--- src/rtl/mesm6_mem_pkg.sv ---
// Shared types and constants for the MESM-6 memory responder.
// Bus widths, FSM states, bus ids and access ops.
package mesm6_mem_pkg;

  localparam int unsigned MEM_ADDR_WIDTH = 15;
  localparam int unsigned MEM_DATA_WIDTH = 48;
  localparam int unsigned WAIT_CNT_WIDTH = 4;
  localparam int unsigned MEM_WORDS      = 32'(1) << MEM_ADDR_WIDTH;

  typedef enum logic [1:0] {
    IDLE,
    WAIT,
    ACCESS,
    DONE
  } state_e;

  typedef enum logic {
    IBUS,
    DBUS
  } bus_e;

  typedef enum logic [1:0] {
    FETCH,
    READ,
    WRITE
  } op_e;

  // A dbus request with both read and write high is a protocol error and is taken as a write.
  function automatic op_e decode_op(input bus_e bus, input logic dbus_write);
    if (bus == IBUS) begin
      return FETCH;
    end
    return dbus_write ? WRITE : READ;
  endfunction

endpackage

--- src/rtl/mesm6_mem_responder_if.sv ---
// Core ibus/dbus request signals plus the single-port SRAM connection.
// master = core and SRAM side, slave = the responder.
interface mesm6_mem_responder_if #(
  parameter int unsigned ADDR_WIDTH = 15,
  parameter int unsigned DATA_WIDTH = 48
);

  logic                  ibus_fetch;
  logic [ADDR_WIDTH-1:0] ibus_addr;
  logic [DATA_WIDTH-1:0] ibus_input;
  logic                  ibus_done;

  logic                  dbus_read;
  logic                  dbus_write;
  logic [ADDR_WIDTH-1:0] dbus_addr;
  logic [DATA_WIDTH-1:0] dbus_output;
  logic [DATA_WIDTH-1:0] dbus_input;
  logic                  dbus_done;

  logic                  mem_en;
  logic                  mem_we;
  logic [ADDR_WIDTH-1:0] mem_addr;
  logic [DATA_WIDTH-1:0] mem_wdata;
  logic [DATA_WIDTH-1:0] mem_rdata;

  modport master (
    output ibus_fetch, ibus_addr,
    input  ibus_input, ibus_done,
    output dbus_read, dbus_write, dbus_addr, dbus_output,
    input  dbus_input, dbus_done,
    input  mem_en, mem_we, mem_addr, mem_wdata,
    output mem_rdata
  );

  modport slave (
    input  ibus_fetch, ibus_addr,
    output ibus_input, ibus_done,
    input  dbus_read, dbus_write, dbus_addr, dbus_output,
    output dbus_input, dbus_done,
    output mem_en, mem_we, mem_addr, mem_wdata,
    input  mem_rdata
  );

endinterface

--- src/rtl/mesm6_mem_arbiter.sv ---
// Round-robin grant between ibus and dbus; contention goes to the bus
// that was not granted last.
module mesm6_mem_arbiter
  import mesm6_mem_pkg::*;
(
  input  logic clk,
  input  logic reset_n,
  input  logic req_ibus,
  input  logic req_dbus,
  input  logic take,
  output bus_e grant_c,
  output logic grant_valid_c
);

  bus_e last_grant;

  always_comb begin
    grant_valid_c = req_ibus | req_dbus;
    grant_c       = last_grant;
    if (req_ibus && req_dbus) begin
      grant_c = (last_grant == DBUS) ? IBUS : DBUS;
    end else if (req_ibus) begin
      grant_c = IBUS;
    end else if (req_dbus) begin
      grant_c = DBUS;
    end
  end

  always_ff @(posedge clk) begin
    if (!reset_n) begin
      last_grant <= DBUS;
    end else if (take) begin
      last_grant <= grant_c;
    end
  end

endmodule

--- src/rtl/mesm6_mem_responder.sv ---
// Target side of the MESM-6 ibus/dbus: arbitrates held requests onto one
// synchronous single-port SRAM and returns data with a one-cycle done pulse.
module mesm6_mem_responder
  import mesm6_mem_pkg::*;
#(
  parameter int unsigned ADDR_WIDTH  = MEM_ADDR_WIDTH,
  parameter int unsigned DATA_WIDTH  = MEM_DATA_WIDTH,
  parameter int unsigned WAIT_STATES = 0
) (
  input logic                clk,
  input logic                reset_n,
  mesm6_mem_responder_if.slave bus
);

  localparam logic [WAIT_CNT_WIDTH-1:0] WAIT_LAST =
    WAIT_CNT_WIDTH'((WAIT_STATES == 0) ? 0 : WAIT_STATES - 1);

  state_e                    state_q, state_d;
  logic [WAIT_CNT_WIDTH-1:0] cnt_q, cnt_d;
  bus_e                      req_bus_q, req_bus_d;
  op_e                       req_op_q, req_op_d;
  logic [ADDR_WIDTH-1:0]     req_addr_q, req_addr_d;
  logic [DATA_WIDTH-1:0]     req_wdata_q, req_wdata_d;

  logic                      mem_en_q, mem_en_d;
  logic                      mem_we_q, mem_we_d;
  logic [ADDR_WIDTH-1:0]     mem_addr_q, mem_addr_d;
  logic [DATA_WIDTH-1:0]     mem_wdata_q, mem_wdata_d;
  logic                      ibus_done_q, ibus_done_d;
  logic                      dbus_done_q, dbus_done_d;
  logic [DATA_WIDTH-1:0]     ibus_q, ibus_q_d;
  logic [DATA_WIDTH-1:0]     dbus_q, dbus_q_d;

  bus_e                      grant_c;
  logic                      grant_valid_c;
  logic                      take_c;
  logic                      req_active_c;
  op_e                       new_op_c;
  logic [ADDR_WIDTH-1:0]     new_addr_c;

  mesm6_mem_arbiter u_arbiter (
    .clk           (clk),
    .reset_n       (reset_n),
    .req_ibus      (bus.ibus_fetch),
    .req_dbus      (bus.dbus_read | bus.dbus_write),
    .take          (take_c),
    .grant_c       (grant_c),
    .grant_valid_c (grant_valid_c)
  );

  assign req_active_c = (req_bus_q == IBUS) ? bus.ibus_fetch
                                            : (bus.dbus_read | bus.dbus_write);
  assign new_op_c     = decode_op(grant_c, bus.dbus_write);
  assign new_addr_c   = (grant_c == IBUS) ? bus.ibus_addr : bus.dbus_addr;

  always_ff @(posedge clk) begin
    if (!reset_n) begin
      state_q     <= IDLE;
      cnt_q       <= '0;
      req_bus_q   <= DBUS;
      req_op_q    <= FETCH;
      req_addr_q  <= '0;
      req_wdata_q <= '0;
      mem_en_q    <= 1'b0;
      mem_we_q    <= 1'b0;
      mem_addr_q  <= '0;
      mem_wdata_q <= '0;
      ibus_done_q <= 1'b0;
      dbus_done_q <= 1'b0;
      ibus_q      <= '0;
      dbus_q      <= '0;
    end else begin
      state_q     <= state_d;
      cnt_q       <= cnt_d;
      req_bus_q   <= req_bus_d;
      req_op_q    <= req_op_d;
      req_addr_q  <= req_addr_d;
      req_wdata_q <= req_wdata_d;
      mem_en_q    <= mem_en_d;
      mem_we_q    <= mem_we_d;
      mem_addr_q  <= mem_addr_d;
      mem_wdata_q <= mem_wdata_d;
      ibus_done_q <= ibus_done_d;
      dbus_done_q <= dbus_done_d;
      ibus_q      <= ibus_q_d;
      dbus_q      <= dbus_q_d;
    end
  end

  // Next-state logic; SRAM strobes and done pulses are computed one cycle
  // ahead so they come straight from flops in ACCESS and DONE.
  always_comb begin
    state_d     = state_q;
    cnt_d       = cnt_q;
    req_bus_d   = req_bus_q;
    req_op_d    = req_op_q;
    req_addr_d  = req_addr_q;
    req_wdata_d = req_wdata_q;
    mem_en_d    = 1'b0;
    mem_we_d    = 1'b0;
    mem_addr_d  = mem_addr_q;
    mem_wdata_d = mem_wdata_q;
    ibus_done_d = 1'b0;
    dbus_done_d = 1'b0;
    ibus_q_d    = ibus_q;
    dbus_q_d    = dbus_q;
    take_c      = 1'b0;

    case (state_q)
      IDLE: begin
        if (grant_valid_c) begin
          take_c      = 1'b1;
          req_bus_d   = grant_c;
          req_op_d    = new_op_c;
          req_addr_d  = new_addr_c;
          req_wdata_d = bus.dbus_output;
          cnt_d       = '0;
          if (WAIT_STATES > 0) begin
            state_d = WAIT;
          end else begin
            state_d     = ACCESS;
            mem_en_d    = 1'b1;
            mem_we_d    = (new_op_c == WRITE);
            mem_addr_d  = new_addr_c;
            mem_wdata_d = bus.dbus_output;
          end
        end
      end

      WAIT: begin
        if (!req_active_c) begin
          state_d = IDLE;
        end else if (cnt_q == WAIT_LAST) begin
          state_d     = ACCESS;
          mem_en_d    = 1'b1;
          mem_we_d    = (req_op_q == WRITE);
          mem_addr_d  = req_addr_q;
          mem_wdata_d = req_wdata_q;
        end else begin
          cnt_d = cnt_q + WAIT_CNT_WIDTH'(1);
        end
      end

      ACCESS: begin
        state_d     = DONE;
        ibus_done_d = (req_bus_q == IBUS);
        dbus_done_d = (req_bus_q == DBUS);
      end

      DONE: begin
        state_d = IDLE;
        if (req_op_q != WRITE) begin
          if (req_bus_q == IBUS) begin
            ibus_q_d = bus.mem_rdata;
          end else begin
            dbus_q_d = bus.mem_rdata;
          end
        end
      end

      default: state_d = IDLE;
    endcase
  end

  // Read data passes straight through in DONE, otherwise the holding registers.
  always_comb begin
    bus.ibus_input = ibus_q;
    bus.dbus_input = dbus_q;
    if (state_q == DONE && req_op_q != WRITE) begin
      if (req_bus_q == IBUS) begin
        bus.ibus_input = bus.mem_rdata;
      end else begin
        bus.dbus_input = bus.mem_rdata;
      end
    end
  end

  assign bus.mem_en    = mem_en_q;
  assign bus.mem_we    = mem_we_q;
  assign bus.mem_addr  = mem_addr_q;
  assign bus.mem_wdata = mem_wdata_q;
  assign bus.ibus_done = ibus_done_q;
  assign bus.dbus_done = dbus_done_q;

endmodule

--- src/flat_wrapper.sv ---
// flat-port wrapper written by rule: the top's interface ports become plain ports
module mesm6_mem_responder_flat import mesm6_mem_pkg::*;
#(
  parameter int unsigned ADDR_WIDTH  = MEM_ADDR_WIDTH,
  parameter int unsigned DATA_WIDTH  = MEM_DATA_WIDTH,
  parameter int unsigned WAIT_STATES = 0
)
  (clk, reset_n, bus_ibus_fetch, bus_ibus_addr, bus_ibus_input, bus_ibus_done, bus_dbus_read, bus_dbus_write, bus_dbus_addr, bus_dbus_output, bus_dbus_input, bus_dbus_done, bus_mem_en, bus_mem_we, bus_mem_addr, bus_mem_wdata, bus_mem_rdata);
  mesm6_mem_responder_if #(.ADDR_WIDTH(ADDR_WIDTH), .DATA_WIDTH(DATA_WIDTH)) bus_i ();
  input logic clk;
  input logic reset_n;
  input wire logic [$bits(bus_i.ibus_fetch)-1:0] bus_ibus_fetch;
  input wire logic [$bits(bus_i.ibus_addr)-1:0] bus_ibus_addr;
  output wire logic [$bits(bus_i.ibus_input)-1:0] bus_ibus_input;
  output wire logic [$bits(bus_i.ibus_done)-1:0] bus_ibus_done;
  input wire logic [$bits(bus_i.dbus_read)-1:0] bus_dbus_read;
  input wire logic [$bits(bus_i.dbus_write)-1:0] bus_dbus_write;
  input wire logic [$bits(bus_i.dbus_addr)-1:0] bus_dbus_addr;
  input wire logic [$bits(bus_i.dbus_output)-1:0] bus_dbus_output;
  output wire logic [$bits(bus_i.dbus_input)-1:0] bus_dbus_input;
  output wire logic [$bits(bus_i.dbus_done)-1:0] bus_dbus_done;
  output wire logic [$bits(bus_i.mem_en)-1:0] bus_mem_en;
  output wire logic [$bits(bus_i.mem_we)-1:0] bus_mem_we;
  output wire logic [$bits(bus_i.mem_addr)-1:0] bus_mem_addr;
  output wire logic [$bits(bus_i.mem_wdata)-1:0] bus_mem_wdata;
  input wire logic [$bits(bus_i.mem_rdata)-1:0] bus_mem_rdata;
  assign bus_i.ibus_fetch = bus_ibus_fetch;
  assign bus_i.ibus_addr = bus_ibus_addr;
  assign bus_ibus_input = bus_i.ibus_input;
  assign bus_ibus_done = bus_i.ibus_done;
  assign bus_i.dbus_read = bus_dbus_read;
  assign bus_i.dbus_write = bus_dbus_write;
  assign bus_i.dbus_addr = bus_dbus_addr;
  assign bus_i.dbus_output = bus_dbus_output;
  assign bus_dbus_input = bus_i.dbus_input;
  assign bus_dbus_done = bus_i.dbus_done;
  assign bus_mem_en = bus_i.mem_en;
  assign bus_mem_we = bus_i.mem_we;
  assign bus_mem_addr = bus_i.mem_addr;
  assign bus_mem_wdata = bus_i.mem_wdata;
  assign bus_i.mem_rdata = bus_mem_rdata;
  mesm6_mem_responder #(.ADDR_WIDTH(ADDR_WIDTH), .DATA_WIDTH(DATA_WIDTH), .WAIT_STATES(WAIT_STATES)) u_core (.clk(clk), .reset_n(reset_n), .bus(bus_i));
endmodule
--- config.mk ---
export PLATFORM = asap7
export DESIGN_NAME = mesm6_mem_responder_flat
export DESIGN_NICKNAME = d
export VERILOG_FILES = /design/src/rtl/mesm6_mem_pkg.sv /design/src/rtl/mesm6_mem_responder_if.sv /design/src/rtl/mesm6_mem_arbiter.sv /design/src/rtl/mesm6_mem_responder.sv /design/src/flat_wrapper.sv
export SDC_FILE = /design/constraint.sdc
export NUM_CORES = 1
export LEC_CHECK = 0
export ABC_CLOCK_PERIOD_IN_PS = 570
export CORE_MARGIN = 1
export CORE_UTILIZATION = 55
export CORNER = BC
export DETAILED_ROUTE_END_ITERATION = 6
export DONT_BUFFER_PORTS = 1
export PLACE_DENSITY = 0.73
export SETUP_SLACK_MARGIN = 30.0
export SYNTH_ARGS = -nofsm -noshare
export SYNTH_HDL_FRONTEND = slang
export SYNTH_SLANG_ARGS = --single-unit
--- constraint.sdc ---
# times in ps, capacitances in fF
create_clock -name clk -period 570 [get_ports clk]
set_input_delay 57 -clock clk [delete_from_list [all_inputs] [get_ports clk]]
set_output_delay 57 -clock clk [all_outputs]
set_load 1 [all_outputs]
==> results of run 1 <==
[critical path: stages, from the launching register on]
cell and delay, ps:
DFFHQNx1 90, OR4x2 96, BUFx6f 48, NAND2x1 24
OA21x2 20
[flip-flops by register name, summed over array words and instances (netlist names)]
signal and flops:
u_core.bus.mem_wdata 48, u_core.dbus_q 48, u_core.ibus_q 48, u_core.req_wdata_q 48, u_core.bus.mem_addr 15, u_core.req_addr_q 15
u_core.cnt_q 4, u_core.req_op_q 2, u_core.state_q 2, u_core.bus.dbus_done 1, u_core.bus.ibus_done 1, u_core.bus.mem_en 1
u_core.bus.mem_we 1, u_core.u_arbiter.last_grant 1
[layout make-up]
cell class	count	area (sq um)	area share
Inverter	78	3.41	0.0200
Multi-Input combinational cell	751	76.3	0.449
Clock buffer	47	6.36	0.0374
Sequential cell	235	68.5	0.403
Tap cell	124	3.62	0.0212
Timing Repair Buffer	160	11.9	0.0701
[cell usage in the layout, fill, tap and decap left out, types with 2 or more instances in the layout]
master / count
OA211x2: 209
INVx1: 78
AO32x1: 18
OR3x1: 3
OAI21x1: 3
AO21x1: 20
OR4x1: 2
BUFx4: 3
BUFx3: 3
BUFx4f: 9
DFFHQNx1: 235
NOR2x1: 4
AND3x1: 6
BUFx6f: 3
BUFx2: 165
AO221x1: 15
NAND2x1: 225
OA21x2: 163
BUFx8: 24
AND2x2: 71
AND4x1: 4
OR4x2: 2
[final timing paths]
kind / endpoint / slack, ps / cells after the start
setup / recovery: bus_dbus_input[4] / 102 / 4
hold / removal: u_core.bus.mem_addr[4] / 1 / 2
setup reg to reg: u_core.dbus_q[0] / 212 / 4
hold reg to reg: u_core.req_op_q[0] / 50 / 2
[what timing repair did]
| item | CTS | global route |
|---|---|---|
| endpoints found under the hold margin | 151 | 73 |
| gates resized for setup | 0 | 0 |
| hold buffers | 99 | 55 |
[per-stage QoR]
step / hold WS (ps) / std cells
3_5_place_dp: 48.8 / 1194
6_report: 1.40 / 1395
5_1_grt: 0.0101 / 1395
3_3_place_gp: 49.4 / 1194
2_1_floorplan: 47.2 / 1171
4_1_cts: 0.0558 / 1340
[cells by family (layout without fill, tap and decap cells)]
family	count (synthesis)	after routing
buffers and inverters	185	285
AOI/OAI and AO/OA	430	430
DFF	235	235
and+or+nand+nor	321	321
[power by group through the flow]
stage / Sequential (W) / Clock (W) / Combinational [W]
final: 0.000716 / 0.000482 / 0.000268
after global routing: 0.000718 / 0.000508 / 0.000273
after CTS: 0.000717 / 0.000487 / 0.000246
after detailed placement: 0.000735 / 0 / 0.000227
after global placement: 0.000735 / 0 / 0.000226
after floorplan: 0.000731 / 0 / 0.000225
[layer usage]
layer / share of wire / GRT usage / vias to the layer above
M7: 0 / 0 / -
M6: 0.00030 / 0 / 0
M5: 0.060 / 0.0407 / 2
M4: 0.15 / 0.0596 / 205
M3: 0.42 / 0.174 / 840
M2: 0.37 / 0.233 / 5809
M1: - / - / 4241
==> impl_metrics.json, run 1 <==
{
  "vias": 11100,
  "synth-simple-area-share": 0.182,
  "wl_m4_um": 492,
  "period_share": 0.822,
  "finalNetCount": 1384,
  "leakage_nw": 110,
  "cp-start-kind": "flop",
  "fin_setup_tns_ps": 0,
  "yosys.area.top_type_share": 0.438,
  "setup_slack_ps": 102,
  "finalWorstPathRequiredPeriod_ps": 468,
  "ys_seq_area_frac": 0.438,
  "numPortBuffers": 0,
  "critPathKind": "flop to output pin",
  "relSlewSlack": -1.63,
  "min_from": "reset_n",
  "drtPass1Iterations": 6,
  "row_count": 62,
  "ir_drop_v": 0.00320,
  "pwr-share-comb": 0.183,
  "viasPerCell": 7.95,
  "violations": "slew limit",
  "power.density_nw_per_um2": 8620,
  "synth-compound-area-share": 0.306,
  "cap_violations": 0,
  "power.net_switching_w": 0.000360,
  "htree_levels": 1,
  "drive_gt1_frac": 0.516,
  "yosys-top-cells-count": "DFFHQNx1, NAND2x1, OA211x2",
  "grt_pass1_wl_um": 4910,
  "min_path_type": "input pin to flop",
  "first_iter_violations": 381,
  "cts_max_path_buffers": 3,
  "synth_warnings": 1,
  "hold_viol": 0,
  "post-route-util": 0.605,
  "cts_setup_buffers": 0,
  "syn-instance-count": 1171,
  "postSynthAreaPerCell_sq_um": 0.133,
  "wl_um": 3280,
  "synthXorXnorAreaFrac": 0,
  "area_growth_pct": 8.86,
  "wl_per_cell_um": 2.35,
  "design.core.area_sq_um": 281,
  "numCtsBuffers": 27,
  "power_frac_clock": 0.329,
  "dp_hpwl_um": 1850,
  "crit_fanout": 61,
  "cts_tree": "built",
  "setup_viol": 0,
  "grt_overflow": 0,
  "p_sw_frac": 0.245,
  "arrival_ps": 411,
  "drv_slew": 190,
  "fmax_mhz": 2130,
  "power_frac_seq": 0.488,
  "die-area_sq_um": 356,
  "place_worst_setup_slack_ps": 213,
  "rr_startpoint": "u_core.state_q[1]",
  "clockRootBuffer": "BUFx4",
  "synth_area_leaders": "DFFHQNx1, OA211x2, NAND2x1",
  "skew_ps": 4.83,
  "die_w_um": 18.9,
  "rsz0062_at_grt": "false",
  "gp_congestion": 0.566,
  "dpl_cell_area_sq_um": 153,
  "wl_m3_um": 1370,
  "synth_seq_cells": 235,
  "synthAdderAreaFrac": 0,
  "cts.clk_slew.worst_paths_ps": 13,
  "clk_latency_ps": 72,
  "postLayoutCellArea_sq_um": 170,
  "grt_usage": 0.102,
  "cts.sinks": 235,
  "power.total_w": 0.00147,
  "synth-async-reset-ratio": 0,
  "grt_pass1_vias": 9513,
  "p_int_w": 0.00111,
  "drc": 0,
  "synth.most_common_cell": "DFFHQNx1",
  "grt_max_degree": 235,
  "required_ps": 513,
  "synth_nets": 1302,
  "status": "complete, but fails checks",
  "tightestPinTransition_ps": 841,
  "synth_cell_types": 23,
  "die_y_um": 18.9,
  "synth_top_cell_by_area": "DFFHQNx1",
  "n_antenna_cell": 0,
  "synth_area_sq_um": 156,
  "cp-end-kind": "output pin",
  "ys.flop_type": "DFFHQNx1",
  "start_util": 0.556,
  "wirelength_m2_um": 1220,
  "io_pins": 294,
  "synth_comb_area_leader": "compound AO/OA/AOI/OAI gates",
  "startpoint": "u_core.state_q[1]",
  "ant_nets": 0,
  "fill_cells": 1346
}
No activity file was read; power rests on OpenSTA's default activity.
==> inputs of run 2 (changes only) <==
--- a/config.mk
+++ b/config.mk
@@ -5,7 +5,7 @@
 export SDC_FILE = /design/constraint.sdc
 export NUM_CORES = 1
 export LEC_CHECK = 0
-export ABC_CLOCK_PERIOD_IN_PS = 570
+export ABC_CLOCK_PERIOD_IN_PS = 459
 export CORE_MARGIN = 1
 export CORE_UTILIZATION = 55
 export CORNER = BC
==> constraint.sdc (replaced) <==
# times in ps, capacitances in fF
create_clock -name clk -period 459 [get_ports clk]
set_input_delay 45.9 -clock clk [delete_from_list [all_inputs] [get_ports clk]]
set_output_delay 45.9 -clock clk [all_outputs]
set_load 1 [all_outputs]
==> run 2 against run 1 <==
Effect of this change: flip-flop and latch count unchanged; total power increased by 32%; combinational power increased by 37%; clock skew increased by 1.0 ps; first-iteration DRC count increased by 0.52%; the run still ends with slew limit unresolved; largest power group unchanged; count of clock-buffer cells in the layout increased by 2; non-clock buffer count increased by 144; sequential share of layout area decreased by 2.6 points.
==> impl_metrics.json, run 2 (same netlist as run 1, synthesis figures left out) <==
{
  "drtPass1Iterations": 7,
  "fin_setup_tns_ps": 0,
  "layout_common_cells": "BUFx2, DFFHQNx1, NAND2x1",
  "drc": 0,
  "wl_per_cell_um": 2.26,
  "viasPerCell": 7.64,
  "io_pins": 294,
  "status": "complete, but fails checks",
  "row_count": 62,
  "leakage_nw": 119,
  "cts_setup_buffers": 0,
  "finalNetCount": 1528,
  "finalWorstPathRequiredPeriod_ps": 406,
  "arrival_ps": 360,
  "violations": "slew limit",
  "layout_commonest_cell": "BUFx2",
  "wl_um": 3480,
  "htree_levels": 1,
  "ir_drop_v": 0.00354,
  "post-route-util": 0.647,
  "cts.clk_slew.worst_paths_ps": 13,
  "clockRootBuffer": "BUFx4",
  "cts.sinks": 235,
  "period_share": 0.885,
  "cp-start-kind": "flop",
  "min_from": "reset_n",
  "grt_pass1_vias": 10300,
  "numCtsBuffers": 27,
  "hold_end": "u_core.bus.mem_en",
  "area_growth_pct": 16.4,
  "skew_ps": 5.88,
  "design.core.area_sq_um": 281,
  "clk_latency_ps": 74,
  "critPathKind": "flop to output pin",
  "required_ps": 413,
  "die_y_um": 18.9,
  "cts_max_path_buffers": 3,
  "min_path_type": "input pin to flop",
  "cap_violations": 0,
  "dp_hpwl_um": 1900,
  "ant_nets": 0,
  "rsz0062_at_grt": "false",
  "relSlewSlack": -0.236,
  "grt_pass1_wl_um": 5320,
  "rrSetupSlack_ps": 67,
  "vias": 11800,
  "power.density_nw_per_um2": 10600,
  "grt_usage": 0.111,
  "min_path_cells": 1,
  "tightestPinTransition_ps": 395,
  "final_cells": 1542,
  "rr_worst_depth": 4,
  "rr_endpoint": "u_core.bus.mem_wdata[37]",
  "first_iter_violations": 383,
  "setup_viol": 0,
  "placedCellCount": 1197,
  "numPortBuffers": 0,
  "grt_overflow": 0,
  "gp_congestion": 0.584,
  "hold_viol": 0,
  "cp-end-kind": "output pin",
  "n_antenna_cell": 0,
  "die_w_um": 18.9,
  "fmax_mhz": 2460,
  "start_util": 0.556,
  "cts_tree": "built",
  "drv_slew": 61,
  "die-area_sq_um": 356,
  "drive_gt1_frac": 0.567,
  "crit_fanout": 69,
  "grt_max_degree": 177,
  "rr_startpoint": "u_core.state_q[0]"
}
run 2: power by group:
| part | switching, W | total [W] | leakage [nW] | internal [W] |
|---|---|---|---|---|
| clock network | 0.000283 | 0.000673 | 6.15 | 0.000390 |
| registers | 0.0000341 | 0.000890 | 38.2 | 0.000856 |
| logic | 0.000159 | 0.000366 | 74.7 | 0.000207 |
run 2: worst max-delay path: stages, from the launching register on:
cell      delay, ps
DFFHQNx2         75
OR4x2            72
BUFx6f           33
NAND2x1          34
OA21x2           21
run 2: worst max-delay path by stage:
stage                                           start            endpoint  slack, ps  depth (start not counted)
final                               u_core.state_q[1]   bus_ibus_input[4]         53                          4
after detailed placement            u_core.state_q[1]  bus_dbus_input[30]        137                          4
after global routing                u_core.state_q[1]   bus_ibus_input[4]         55                          4
after global placement              u_core.state_q[1]  bus_dbus_input[43]        136                          4
after CTS                           u_core.state_q[1]  bus_dbus_input[22]         54                          4
after floorplan           u_core.u_arbiter.last_grant   bus_ibus_input[0]        242                          7
run 2: cell type report:
cell class / instances / area [sq um]
clock buffers: 49 / 7.28
flip-flops and latches: 235 / 68.5
fillers: 1314 / 99.2
well taps: 124 / 3.62
inverters: 78 / 3.41
clock inverters: 1 / 0.0729
repair buffers: 304 / 22.7
multi-input cells: 751 / 76.3
run 2: what timing repair did:
action,in CTS,in global routing
endpoints found under the setup margin,0,1
hold endpoints to repair,232,29
hold buffers,251,43
resized for setup,0,1
run 2: per-layer routing:
layer	vias to the layer above	GRT usage	wire, um
M1	4532	-	-
M2	6151	0.251	1220
M3	898	0.202	1560
M4	199	0.0558	494
M5	2	0.0398	195
M6	2	0	0
M7	-	0	0
run 2: through the flow:
| stage | power, W | hold slack [ps] | area (sq um) | setup slack, ps |
|---|---|---|---|---|
| floorplan | 0.00119 | 47.2 | 156 | 242 |
| global placement | 0.00119 | 49.1 | 153 | 136 |
| detailed placement | 0.00119 | 48.9 | 153 | 137 |
| CTS | 0.00191 | -11.4 | 178 | 54.1 |
| global route | 0.00198 | 0.0757 | 182 | 54.8 |
| finish | 0.00193 | 0.657 | 182 | 52.8 |
